## src/rtl/keypad_scanner.sv

```systemverilog
// rtl/keypad_scanner.sv - 4x4 matrix keypad scanner with debounce and optional auto-repeat
//
// Drives one active-low row at a time and watches the active-low columns. A key
// is captured when exactly one column is low. It is accepted after
// debounce_ticks matching scan ticks, and released after debounce_ticks ticks
// with its column high.
//
// Ports:
//   clk          rising-edge clock
//   resetn       asynchronous active-low reset
//   col[3:0]     column inputs, active-low, asynchronous to clk
//   row[3:0]     row drive, active-low, exactly one bit low
//   key_code     last accepted key {row_idx, col_idx}
//   key_valid    one-cycle pulse on accept (and on repeat)
//   key_pressed  high while an accepted key is held
//
// Optional feature: define KEYPAD_AUTOREPEAT_EN to add auto-repeat pulses while
// a key is held.
module keypad_scanner #(
  parameter int scan_speed     = 20,
  parameter int debounce_ticks = 4,
  parameter int repeat_delay   = 64,
  parameter int repeat_rate    = 16
) (
  input  logic       clk,
  input  logic       resetn,
  input  logic [3:0] col,
  output logic [3:0] row,
  output logic [3:0] key_code,
  output logic       key_valid,
  output logic       key_pressed
);

  localparam logic [1:0] S_SCAN     = 2'd0;
  localparam logic [1:0] S_DEBOUNCE = 2'd1;
  localparam logic [1:0] S_HELD     = 2'd2;
  localparam logic [1:0] S_RELEASE  = 2'd3;

  localparam logic [3:0] DB_LAST = 4'(debounce_ticks);

  if (debounce_ticks < 1 || debounce_ticks > 15) begin : g_bad_debounce
    $error("keypad_scanner: debounce_ticks must be 1..15");
  end
  if (repeat_delay < 1 || repeat_rate < 1) begin : g_bad_repeat
    $error("keypad_scanner: repeat_delay and repeat_rate must be >= 1");
  end

  logic [3:0]            col_m_q, col_m_d;
  logic [3:0]            col_s_q, col_s_d;
  logic [scan_speed-1:0] presc_q, presc_d;
  logic [1:0]            state_q, state_d;
  logic [1:0]            row_idx_q, row_idx_d;
  logic [1:0]            col_idx_q, col_idx_d;
  logic [3:0]            db_cnt_q, db_cnt_d;
  logic [3:0]            key_code_q, key_code_d;
  logic                  key_valid_q, key_valid_d;

  logic       tick;
  logic       one_low;
  logic [1:0] low_idx;
  logic [3:0] cap_pat;
  logic       cap_high;
  logic [3:0] db_inc;

`ifdef KEYPAD_AUTOREPEAT_EN
  localparam logic [15:0] REP_DELAY = 16'(repeat_delay);
  localparam logic [15:0] REP_RATE  = 16'(repeat_rate);

  logic [15:0] rep_cnt_q, rep_cnt_d;
  logic        rep_first_q, rep_first_d;
  logic [15:0] rep_inc;
  assign rep_inc = rep_cnt_q + 16'd1;
`endif

  assign tick     = &presc_q;
  assign cap_pat  = ~(4'b0001 << col_idx_q);
  assign cap_high = col_s_q[col_idx_q];
  assign db_inc   = db_cnt_q + 4'd1;

  // Anything other than a single low column (none, or ghosting) is not a key.
  always_comb begin
    one_low = 1'b1;
    low_idx = 2'd0;
    case (col_s_q)
      4'b1110: low_idx = 2'd0;
      4'b1101: low_idx = 2'd1;
      4'b1011: low_idx = 2'd2;
      4'b0111: low_idx = 2'd3;
      default: one_low = 1'b0;
    endcase
  end

  always_comb begin
    col_m_d     = col;
    col_s_d     = col_m_q;
    presc_d     = presc_q + scan_speed'(1);
    state_d     = state_q;
    row_idx_d   = row_idx_q;
    col_idx_d   = col_idx_q;
    db_cnt_d    = db_cnt_q;
    key_code_d  = key_code_q;
    key_valid_d = 1'b0;
`ifdef KEYPAD_AUTOREPEAT_EN
    rep_cnt_d   = rep_cnt_q;
    rep_first_d = rep_first_q;
`endif
    if (tick) begin
      case (state_q)
        S_SCAN: begin
          if (one_low) begin
            col_idx_d = low_idx;
            db_cnt_d  = 4'd0;
            state_d   = S_DEBOUNCE;
          end else begin
            row_idx_d = row_idx_q + 2'd1;
          end
        end
        S_DEBOUNCE: begin
          if (col_s_q == cap_pat) begin
            db_cnt_d = db_inc;
            if (db_inc == DB_LAST) begin
              state_d     = S_HELD;
              key_code_d  = {row_idx_q, col_idx_q};
              key_valid_d = 1'b1;
`ifdef KEYPAD_AUTOREPEAT_EN
              rep_cnt_d   = 16'd0;
              rep_first_d = 1'b1;
`endif
            end
          end else begin
            state_d   = S_SCAN;
            row_idx_d = row_idx_q + 2'd1;
          end
        end
        S_HELD: begin
          if (cap_high) begin
            db_cnt_d = 4'd0;
            state_d  = S_RELEASE;
          end
`ifdef KEYPAD_AUTOREPEAT_EN
          // First repeat waits repeat_delay ticks, later ones repeat_rate.
          else if (rep_inc == (rep_first_q ? REP_DELAY : REP_RATE)) begin
            key_valid_d = 1'b1;
            rep_cnt_d   = 16'd0;
            rep_first_d = 1'b0;
          end else begin
            rep_cnt_d = rep_inc;
          end
`endif
        end
        default: begin  // S_RELEASE; repeat counter stays frozen here
          if (cap_high) begin
            db_cnt_d = db_inc;
            if (db_inc == DB_LAST) begin
              state_d   = S_SCAN;
              row_idx_d = row_idx_q + 2'd1;
            end
          end else begin
            state_d = S_HELD;
          end
        end
      endcase
    end
  end

  always_ff @(posedge clk or negedge resetn) begin
    if (!resetn) begin
      col_m_q     <= 4'b1111;
      col_s_q     <= 4'b1111;
      presc_q     <= '0;
      state_q     <= S_SCAN;
      row_idx_q   <= 2'd0;
      col_idx_q   <= 2'd0;
      db_cnt_q    <= 4'd0;
      key_code_q  <= 4'd0;
      key_valid_q <= 1'b0;
`ifdef KEYPAD_AUTOREPEAT_EN
      rep_cnt_q   <= 16'd0;
      rep_first_q <= 1'b1;
`endif
    end else begin
      col_m_q     <= col_m_d;
      col_s_q     <= col_s_d;
      presc_q     <= presc_d;
      state_q     <= state_d;
      row_idx_q   <= row_idx_d;
      col_idx_q   <= col_idx_d;
      db_cnt_q    <= db_cnt_d;
      key_code_q  <= key_code_d;
      key_valid_q <= key_valid_d;
`ifdef KEYPAD_AUTOREPEAT_EN
      rep_cnt_q   <= rep_cnt_d;
      rep_first_q <= rep_first_d;
`endif
    end
  end

  assign row         = ~(4'b0001 << row_idx_q);
  assign key_code    = key_code_q;
  assign key_valid   = key_valid_q;
  assign key_pressed = (state_q == S_HELD) || (state_q == S_RELEASE);

endmodule
```

## config.mk

```make
export PLATFORM = asap7
export DESIGN_NAME = keypad_scanner
export DESIGN_NICKNAME = d
export VERILOG_FILES = /design/src/rtl/keypad_scanner.sv
export SDC_FILE = /design/constraint.sdc
export NUM_CORES = 1
export LEC_CHECK = 0
export BUFFER_PORTS_ARGS = -buffer_cell BUFx3_ASAP7_75t_R
export CAP_MARGIN = 20
export CORE_MARGIN = 1.2
export CORE_UTILIZATION = 40
export CORNER = TC
export DETAILED_ROUTE_END_ITERATION = 8
export GPL_ROUTABILITY_DRIVEN = 0
export PLACE_DENSITY = 0.71
export SYNTH_ARGS = -nofsm -noshare
export SYNTH_HDL_FRONTEND = slang
export SYNTH_SLANG_ARGS = --single-unit
```

## constraint.sdc

```tcl
# times in ps, capacitances in fF
create_clock -name clk -period 680 [get_ports clk]
set_input_delay 0 -clock clk [delete_from_list [all_inputs] [get_ports clk]]
set_output_delay 0 -clock clk [all_outputs]
set_load 2 [all_outputs]
```

# Word-level counts from Yosys, hierarchy flattened
# Cells that the tools add are included.
dict set report totals {
  regBits 43
  out_inout_bits 10
  wordCells 70
}
dict set report classes {
  add_sub_neg 3
  magnitude_cmp 1
  n_eq_ne 16
  shift 2
  n_mux 25
  n_bitwise 3
  n_reduce_logical 11
}
# cell count
set ops {}
lappend ops {{$reduce_and 24->1} 2}
lappend ops {{$reduce_and 25->1} 1}
lappend ops {{$reduce_and 23->1} 1}
lappend ops {{$reduce_and 22->1} 1}
lappend ops {{$add 20x1->20 const B} 1}
lappend ops {{$mux 2} 10}
lappend ops {{$reduce_and 20->1} 1}
lappend ops {{$pmux 2 s3} 3}
lappend ops {{$mux 4} 4}
lappend ops {{$eq 4x4->1 const B} 3}
lappend ops {{$pmux 4 s3} 1}
lappend ops {{$ne 2x2->1 const B} 5}
lappend ops {{$eq 4x3->1 const B} 2}
lappend ops {{$not 4->4} 2}
lappend ops {{$shl 1x2->4 const A} 2}
lappend ops {{$mux 1} 6}
lappend ops {{$reduce_bool 3->1} 2}
lappend ops {{$ne 5x1->1 const B} 1}
lappend ops {{$add 4x1->4 const B} 1}
lappend ops {{$eq 2x2->1 const B} 2}
lappend ops {{$eq 4x4->1} 1}
lappend ops {{$reduce_or 4->1} 1}
lappend ops {{$lt 2x3->1 const B} 1}
lappend ops {{$ne 3x3->1 const B} 1}
lappend ops {{other kinds (6)} 6}

# Logic depth before layout (Yosys ltp)
# Gate-level depths: netlist of the first run.
dict set report logic_depth {
  depth_word 6
  mapped_depth 7
}

# Worst setup path before layout of the first run
# OpenSTA, ideal clock, no wires.
dict set report synth_path {
  kind {reg2reg}
  from {register presc_q[0]}
  to {register db_cnt_q[1]}
  setup_time_ps 8.6
  arrival_ps 334.1
  setup_slack_ps 337.2
  path_stages_with_launch 8
  path_buffers 1
  period_less_slack_ps 342.8
  path_cell_list {DFFASRHQNx1 > OR4x2 > OR4x1 > BUFx6f > OR3x1 > AO221x2 > OR3x1 > AO221x2}
}
dict set report synth_via {
  elab_chain_cells 1
}
# item line_no
set synth_rtl {}
lappend synth_rtl {{start: declaration} 50} ;# logic [scan_speed-1:0] presc_q, presc_d;
lappend synth_rtl {{start signal: assignment} 184} ;# presc_q <= presc_d;
lappend synth_rtl {{$reduce_and 24->1 (no source line)} --}
lappend synth_rtl {{end signal: assignment} 188} ;# db_cnt_q <= db_cnt_d;
lappend synth_rtl {{end: declaration} 54} ;# logic [3:0] db_cnt_q, db_cnt_d;
# Every way passes these cells.
# A chain may end at the register's enable or synchronous reset.

# Worst setup path in the final report of the first run
# Ends and elaborated chain as after synthesis.

==> results.json, run 1 <==
{
  "outcome": "complete, no violations",
  "synth_area_um2": 31.3,
  "placed_area_um2": 35.8,
  "num_rows": 32,
  "highest_layer": "M5",
  "yosysSeqAreaShare_pct": 52.1,
  "ir_worst_vdd_mv": 0.804,
  "cp-start-kind": "flip-flop",
  "clkSinkCount": 43,
  "area_growth_pct": 21.1,
  "crit_slowest_cell": "DFFASRHQNx1",
  "synthDominantCellAreaShare_pct": 52.1,
  "period_share_pct": 54.0,
  "rrSetupSlack_ps": 313,
  "route.m3.wl_um": 252,
  "core-area_um2": 75.6,
  "finalPower_mw": 0.0878,
  "critical_path.cell_chain": "OR4x2 > OR4x1 > OR3x1 > AO221x2 > OR3x1 > AO221x2",
  "fmax_mhz": 2720,
  "fin_setup_tns_ps": 0,
  "drc": 0,
  "max-slew-margin-rel_pct": 40.4,
  "vias": 1990,
  "synth_area_per_cell_um2": 0.160,
  "clockRootBuffer": "BUFx2",
  "grt_max_degree": 40,
  "path_clk_slew_ps": 37,
  "htree_levels": 2,
  "slowest_delay_ps": 82,
  "whs_path_depth": 5,
  "yosysTopAreaCell": "DFFASRHQNx1",
  "diodes": 0,
  "critPathMaxFanout": 7,
  "synthCells": 195,
  "ys_warn_count": 1,
  "grt_overflow": 0,
  "powerDensity_nw_per_um2": 2320,
  "drt_first_iter_violations": 43,
  "rsz0062_at_grt": "no",
  "cp_top_family": "simple AND/OR/NAND/NOR gates",
  "grt_pass1_wl_um": 813,
  "rr_worst_depth": 6,
  "drv_cap": 0,
  "clockBufferDepth": 2,
  "crit_path_end_kind": "flip-flop",
  "m2Wirelength_um": 187,
  "wl_per_cell_um": 1.41,
  "wl_m4_um": 33,
  "design_area_um2": 37.9,
  "synth.distinct_cells": 30,
  "cts_made_buffers": 5,
  "grt_usage_pct": 4.89,
  "tightest_slew_ps": 191,
  "hold_class": "input pin to flip-flop",
  "synth_area_leaders": "DFFASRHQNx1, XOR2x2, OR3x1",
  "postRouteAntennaNets": 0,
  "drv_slew": 0,
  "hold-path-endpoint": "col_m_q[3]",
  "timing.rr.end": "db_cnt_q[1]",
  "die_w_um": 11.2,
  "critical_path_class": "flip-flop to flip-flop",
  "hold_start": "col[3]",
  "arrival_ps": 416,
  "crit_required_ps": 729,
  "start_util_pct": 41.4,
  "wirelength_um": 477,
  "p_leak_nw": 27.4,
  "dieArea_um2": 126,
  "die_y_um": 11.2,
  "finClkSkew_ps": 7.76,
  "drive_gt1_share_pct": 35.3,
  "cp_num_buf_inv": 0,
  "r2r-start": "presc_q[0]",
  "cts_tree": "built",
  "ys_seq_elements": 43,
  "nets": 281,
  "firstDrtPassIters": 4,
  "cts_setup_buffers": 0,
  "clkLatencyLatePin_ps": 56,
  "setup_viol": 0,
  "period_minus_slack_ps": 367,
  "viasPerCell": 5.87,
  "timing.final.hold_violations": 0,
  "dp_hpwl_um": 328,
  "io_pins": 16,
  "portBuffers": 15,
  "first_global_vias": 1867
}
-- what timing repair did --
action                                 in CTS  in global routing
setup endpoints to repair                   0                  0
hold buffers                               22                  0
resized for setup                           0                  0
endpoints found under the hold margin      47                  0
-- registers in the layout (all words and copies together), names as in the netlist --
| register | count |
|---|---|
| col_idx_q | 2 |
| col_m_q | 4 |
| col_s_q | 4 |
| db_cnt_q | 4 |
| key_code | 4 |
| key_valid | 1 |
| presc_q | 20 |
| row_idx_q | 2 |
| state_q | 2 |
-- metal layers --
metal	up-vias	track usage, %
M3	69	10.4
M7	-	0
M6	0	0
M2	1144	10.7
M1	774	-
M4	3	1.73
M5	0	0.898
-- kinds of logic (layout without fill, tap and decap cells) --
family | after synthesis | in the layout | share of synthesized area [%]
xor gates and xnor gates | 19 | 19 | 9.75
buffers and inverters | 30 | 68 | 5.04
other | 1 | 43 | 0.140
and+or+nand+nor | 72 | 72 | 21.7
AOI/OAI and AO/OA | 30 | 30 | 11.2
DFF | 43 | 43 | 52.1
-- placed cells by master, fill, tap and decap left out, drive strengths merged --
cell type  count
AND2          10
AND3           5
AND4           2
AND5           2
AO21           4
AO22           1
AO221          3
AOI21          2
AOI22          1
BUF           43
DFFASRHQN     43
INV           25
NAND2          7
NOR2           7
NOR3           2
OA21           7
OA211          4
OA22           1
OAI21          7
OR2            5
OR3           20
OR4           11
OR5            1
TIEHI         43
XNOR2          4
XOR2          15
-- where the power goes --
part,internal (mW),switching (mW),total (mW)
Clock,0.00961,0.0229,0.0325
Sequential,0.0456,0.000956,0.0466
Combinational,0.00362,0.00509,0.00873
-- area by class of cell --
cell class / count / area (µm²)
clock inverter: 1 / 0.0729
fill: 383 / 37.7
inverter: 24 / 1.05
multi-input combinational: 121 / 13.3
timing repair buffer: 37 / 2.92
sequential: 43 / 16.3
tie: 43 / 1.88
tap: 64 / 1.87
clock buffer: 6 / 0.437
-- synth_stat cells --
master and count:
DFFASRHQNx1 43, INVx1 24, OR3x1 20, XOR2x2 15
AND2x2 10, OR4x1 8, NAND2x1 7, NOR2x1 7
OA21x2 7, OAI21x1 7, AND3x1 5, AO21x1 4
BUFx2 4, OA211x2 4, OR2x2 4, XNOR2x2 4
AO221x2 3, OR4x2 3, AND4x1 2, AND5x1 2
AOI21x1 2, NOR3x1 2, AO22x2 1, AOI22x1 1
BUFx3 1, BUFx6f 1, OA22x2 1, OR2x4 1
OR5x1 1, TIEHIx1 1
-- how the worst max path moves through the flow --
stage	from	endpoint	slack, ps	depth (start not counted)
3_3_place_gp	presc_q[0]	db_cnt_q[1]	323	6
2_1_floorplan	presc_q[0]	db_cnt_q[1]	337	7
5_1_grt	presc_q[0]	db_cnt_q[1]	303	6
3_5_place_dp	presc_q[0]	db_cnt_q[2]	321	6
6_report	presc_q[0]	db_cnt_q[1]	313	6
4_1_cts	presc_q[0]	db_cnt_q[2]	313	6
-- metrics by stage --
stage,instances,worst slack [ps],hold WS [ps],utilization [%]
final,339,313,7.51,50.1
after global placement,310,323,4.05,47.3
after CTS,339,313,5.77,50.1
after floorplan,237,337,-26.7,-
after global routing,339,303,4.94,50.1
after detailed placement,310,321,4.08,47.3
-- worst register-to-register path: stages, from the launching register on --
cell         delay [ps]
DFFASRHQNx1          82
OR4x2                63
OR4x1                63
OR3x1                41
AO221x2              45
OR3x1                34
AO221x2              36
(Power assumes the default switching activity.)
==> inputs of run 2 (changes only) <==
==> constraint.sdc (replaced) <==
# times in ps, capacitances in fF
create_clock -name clk -period 380 [get_ports clk]
set_input_delay 0 -clock clk [delete_from_list [all_inputs] [get_ports clk]]
set_output_delay 0 -clock clk [all_outputs]
set_load 2 [all_outputs]
==> run 2 against run 1 <==
Final area increased by 0.46%; combinational power increased by 68%; wire length decreased by 4.4%; fmax increased by 2.3%; clock power increased by 130%; critical path depth unchanged; flip-flop and latch count unchanged; sequential power increased by 79%; largest cell class unchanged.
==> results.json, run 2 (same netlist as run 1, synthesis figures left out) <==
{
  "hold_buffers": 18,
  "critical_path_class": "flip-flop to flip-flop",
  "largest_reg_flops": 20,
  "max-slew-margin-rel_pct": 38.2,
  "vias": 1950,
  "top_register": "presc_q",
  "cts_resized": 0,
  "drt_first_iter_violations": 29,
  "fin_cells": 338,
  "viasPerCell": 5.77,
  "first_global_vias": 1858,
  "postLayoutCoreUtil_pct": 50.3,
  "post-place-ws_ps": 29.1,
  "critPathMaxFanout": 7,
  "setup_viol": 0,
  "critical_path.cell_chain": "OR4x2 > OR4x1 > OR3x1 > AO221x2 > OR3x1 > AO221x2",
  "grt_overflow": 0,
  "m2Wirelength_um": 175,
  "finalPower_mw": 0.173,
  "route.m3.wl_um": 236,
  "period_share_pct": 94.4,
  "drc": 0,
  "drv_cap": 0,
  "design_area_um2": 38.0,
  "whs_ps": 5.02,
  "drv_slew": 0,
  "cp_num_buf_inv": 0,
  "cp-start-kind": "flip-flop",
  "core-area_um2": 75.6,
  "cp_top_family": "simple AND/OR/NAND/NOR gates",
  "rsz0062_at_grt": "no",
  "timing.rr.end": "db_cnt_q[1]",
  "fmax_mhz": 2790,
  "cts_setup_buffers": 0,
  "outcome": "complete, no violations",
  "hold_class": "input pin to asynchronous set/reset pin",
  "start_util_pct": 41.4,
  "io_pins": 16,
  "portBuffers": 15,
  "place_inst": 312,
  "path_clk_slew_ps": 41,
  "fillers": 386,
  "period_minus_slack_ps": 359,
  "wl_per_cell_um": 1.35,
  "area_growth_pct": 21.7,
  "firstDrtPassIters": 2,
  "mostFrequentLayoutCells": "DFFASRHQNx1, TIEHIx1, INVx1, BUFx2, OR3x1",
  "clkLatencyLatePin_ps": 55,
  "grt_usage_pct": 4.81,
  "cts_tree": "built",
  "rrSetupSlack_ps": 21,
  "placed_area_um2": 35.9,
  "die_y_um": 11.2,
  "dp_hpwl_um": 328,
  "crit_path_end_kind": "flip-flop",
  "slowest_delay_ps": 76,
  "htree_levels": 2,
  "wirelength_um": 456,
  "die_w_um": 11.2,
  "grt_pass1_wl_um": 800,
  "diodes": 0,
  "clockBufferDepth": 2,
  "timing.final.hold_violations": 0,
  "crit_required_ps": 430,
  "p_leak_nw": 27.9,
  "rr_worst_depth": 6,
  "powerDensity_nw_per_um2": 4550,
  "postRouteAntennaNets": 0,
  "setup_ws_ps": 21.2,
  "crit_slowest_cell": "DFFASRHQNx1",
  "dieArea_um2": 126,
  "wl_m4_um": 37,
  "nets": 279,
  "tightest_slew_ps": 198,
  "clkSinkCount": 43,
  "grt_max_degree": 44,
  "clockRootBuffer": "BUFx2",
  "finClkSkew_ps": 6.23,
  "ir_worst_vdd_mv": 1.60,
  "r2r-start": "presc_q[2]",
  "num_rows": 32,
  "cts_made_buffers": 5,
  "fin_setup_tns_ps": 0,
  "drive_gt1_share_pct": 35.0,
  "arrival_ps": 409
}
[run 2: worst reg2reg max path, delay by kind of cell, from the launching register on]
kind               cells  stage delay, ps
and+or+nand+nor        4             197
DFF                    1              76
AOI/OAI and AO/OA      2              81
[run 2: how the worst max path moves through the flow]
| stage | to | slack, ps | from | depth (start not counted) |
|---|---|---|---|---|
| 2_1_floorplan | db_cnt_q[1] | 37 | presc_q[0] | 7 |
| 3_3_place_gp | db_cnt_q[1] | 34 | presc_q[2] | 6 |
| 3_5_place_dp | db_cnt_q[1] | 29 | presc_q[2] | 6 |
| 4_1_cts | db_cnt_q[1] | 21 | presc_q[2] | 6 |
| 5_1_grt | db_cnt_q[1] | 14 | presc_q[2] | 6 |
| 6_report | db_cnt_q[1] | 21 | presc_q[2] | 6 |
[run 2: layout make-up]
cell class | instances | area (µm²) | area share, %
inverters | 24 | 1.05 | 2.76
well taps | 64 | 1.87 | 4.91
repair buffers | 35 | 2.80 | 7.36
tie cells | 43 | 1.88 | 4.94
clock inverters | 1 | 0.0875 | 0.230
flip-flops and latches | 43 | 16.3 | 42.9
clock buffers | 7 | 0.714 | 1.88
multi-input cells | 121 | 13.3 | 35.1
[run 2: power breakdown]
part / switching, mW / internal (mW) / total, mW
sequential: 0.00169 / 0.0816 / 0.0833
clock: 0.0428 / 0.0323 / 0.0751
combinational: 0.00874 / 0.00594 / 0.0147
total: 0.0532 / 0.120 / 0.173
[run 2: layer usage]
metal | part of all wire, % | vias up | track usage (%)
M6 | 0 | 0 | 0
M2 | 38 | 1084 | 10.2
M5 | 1.5 | 0 | 1.16
M3 | 52 | 85 | 10.0
M4 | 8.1 | 10 | 1.99
M1 | - | 771 | -
M7 | 0 | - | 0
==> inputs of run 3 (changes only) <==
--- a/config.mk
+++ b/config.mk
@@ -13,6 +13,7 @@
 export DETAILED_ROUTE_END_ITERATION = 8
 export GPL_ROUTABILITY_DRIVEN = 0
 export PLACE_DENSITY = 0.71
+export SETUP_SLACK_MARGIN = 15.0
 export SYNTH_ARGS = -nofsm -noshare
 export SYNTH_HDL_FRONTEND = slang
 export SYNTH_SLANG_ARGS = --single-unit
==> constraint.sdc (replaced) <==
# times in ps, capacitances in fF
create_clock -name clk -period 380 [get_ports clk]
set_input_delay 38 -clock clk [delete_from_list [all_inputs] [get_ports clk]]
set_output_delay 38 -clock clk [all_outputs]
set_load 2 [all_outputs]
==> run 3 against run 2 <==
Core utilization down 0.85 points; critical endpoint unchanged; highest routed layer unchanged; critical path depth unchanged; critical path type unchanged; combinational power down 10%; largest cell class unchanged; fmax up 1.1%; first-iteration DRC count unchanged; sequential power about the same; clock power about the same; global-route usage down 0.090 points.
==> results.json, run 3 (same netlist as run 1, synthesis figures left out) <==
{
  "grt_max_degree": 44,
  "drive_gt1_share_pct": 33.2,
  "cts_tree": "built",
  "area_growth_pct": 19.6,
  "setup_ws_ps": 25.0,
  "core-area_um2": 75.6,
  "crit_required_ps": 430,
  "die_w_um": 11.2,
  "period_minus_slack_ps": 355,
  "fmax_mhz": 2820,
  "clkLatencyLatePin_ps": 55,
  "grt_usage_pct": 4.72,
  "cp-start-kind": "flip-flop",
  "wl_per_cell_um": 1.35,
  "drt_first_iter_violations": 29,
  "clockRootBuffer": "BUFx2",
  "finalPower_mw": 0.171,
  "grt_overflow": 0,
  "whs_ps": 9.25,
  "drc": 0,
  "vias": 1910,
  "cts_setup_buffers": 0,
  "critical_path_class": "flip-flop to flip-flop",
  "htree_levels": 2,
  "arrival_ps": 405,
  "max-slew-margin-rel_pct": 56.8,
  "critPathMaxFanout": 7,
  "portBuffers": 15,
  "rsz0062_at_grt": "no",
  "die_y_um": 11.2,
  "postRouteAntennaNets": 0,
  "mostFrequentLayoutCells": "DFFASRHQNx1, TIEHIx1, INVx1, OR3x1, BUFx3",
  "timing.final.hold_violations": 0,
  "nets": 270,
  "powerDensity_nw_per_um2": 4580,
  "postLayoutCoreUtil_pct": 49.5,
  "io_pins": 16,
  "p_leak_nw": 27.4,
  "cts_made_buffers": 5,
  "outcome": "complete, no violations",
  "grt_pass1_wl_um": 785,
  "drv_slew": 0,
  "dp_hpwl_um": 328,
  "clkSinkCount": 43,
  "hold_class": "input pin to flip-flop",
  "diodes": 0,
  "wirelength_um": 445,
  "firstDrtPassIters": 2,
  "ir_worst_vdd_mv": 1.60,
  "finClkSkew_ps": 5.96,
  "top_register": "presc_q",
  "start_util_pct": 41.4,
  "largest_reg_flops": 20,
  "first_global_vias": 1803,
  "viasPerCell": 5.81,
  "dieArea_um2": 126,
  "period_share_pct": 93.4,
  "clockBufferDepth": 2,
  "tightest_slew_ps": 138,
  "num_rows": 32,
  "setup_viol": 0,
  "crit_path_end_kind": "flip-flop",
  "path_clk_slew_ps": 39,
  "post-place-ws_ps": 29.1,
  "drv_cap": 0,
  "fin_setup_tns_ps": 0
}
[run 3: layer usage]
metal	part of all wire, %	wire, µm	track usage, %	vias to the layer above
M3	52	231	9.83	70
M1	-	-	-	753
M7	0	0	0	-
M5	1.6	7	1.16	0
M6	0	0	0	0
M2	39	174	10.1	1079
M4	7.2	32	1.93	8
[run 3: timing repair]
action                                 4_1_cts  5_1_grt
hold buffers                                 9        0
gates resized for setup                      0        1
endpoints found under the hold margin       18        0
setup endpoints to repair                    0        2
[run 3: final cells by class]
class | instances | area, µm²
inverters | 24 | 1.05
clock inverters | 1 | 0.0875
well taps | 64 | 1.87
repair buffers | 26 | 2.14
tie cells | 43 | 1.88
fillers | 390 | 38.2
flip-flops and latches | 43 | 16.3
clock buffers | 7 | 0.714
multi-input cells | 121 | 13.4
[run 3: worst paths after layout]
kind / depth (start not counted) / startpoint / slack [ps] / end
worst max-delay path: 6 / presc_q[2] / 25 / db_cnt_q[1]
worst min-delay path: 3 / col[1] / 9 / col_m_q[1]
worst max register to register: 6 / presc_q[2] / 25 / db_cnt_q[1]
worst min register to register: 1 / col_m_q[2] / 45 / col_s_q[2]
max in group asynchronous: 2 / resetn / 297 / col_m_q[1]
min in group asynchronous: 2 / resetn / 11 / key_valid
[run 3: stage by stage]
stage / cell area (µm²) / instances
after floorplan: 33.1 / 237
after global placement: 35.9 / 312
after detailed placement: 35.9 / 312
after CTS: 37.4 / 329
after global routing: 37.4 / 329
final: 37.4 / 329
[run 3: worst max-delay path, stage by stage, from the launching register on]
cell and delay, ps:
DFFASRHQNx1 76, OR4x2 59, OR4x2 61, OR3x1 37
AO221x2 45, OR3x1 34, AO221x2 36
[run 3: power by group]
part,switching [mW],internal [mW]
clock,0.0425,0.0323
combinational,0.00836,0.00478
sequential,0.00170,0.0816
total,0.0526,0.119
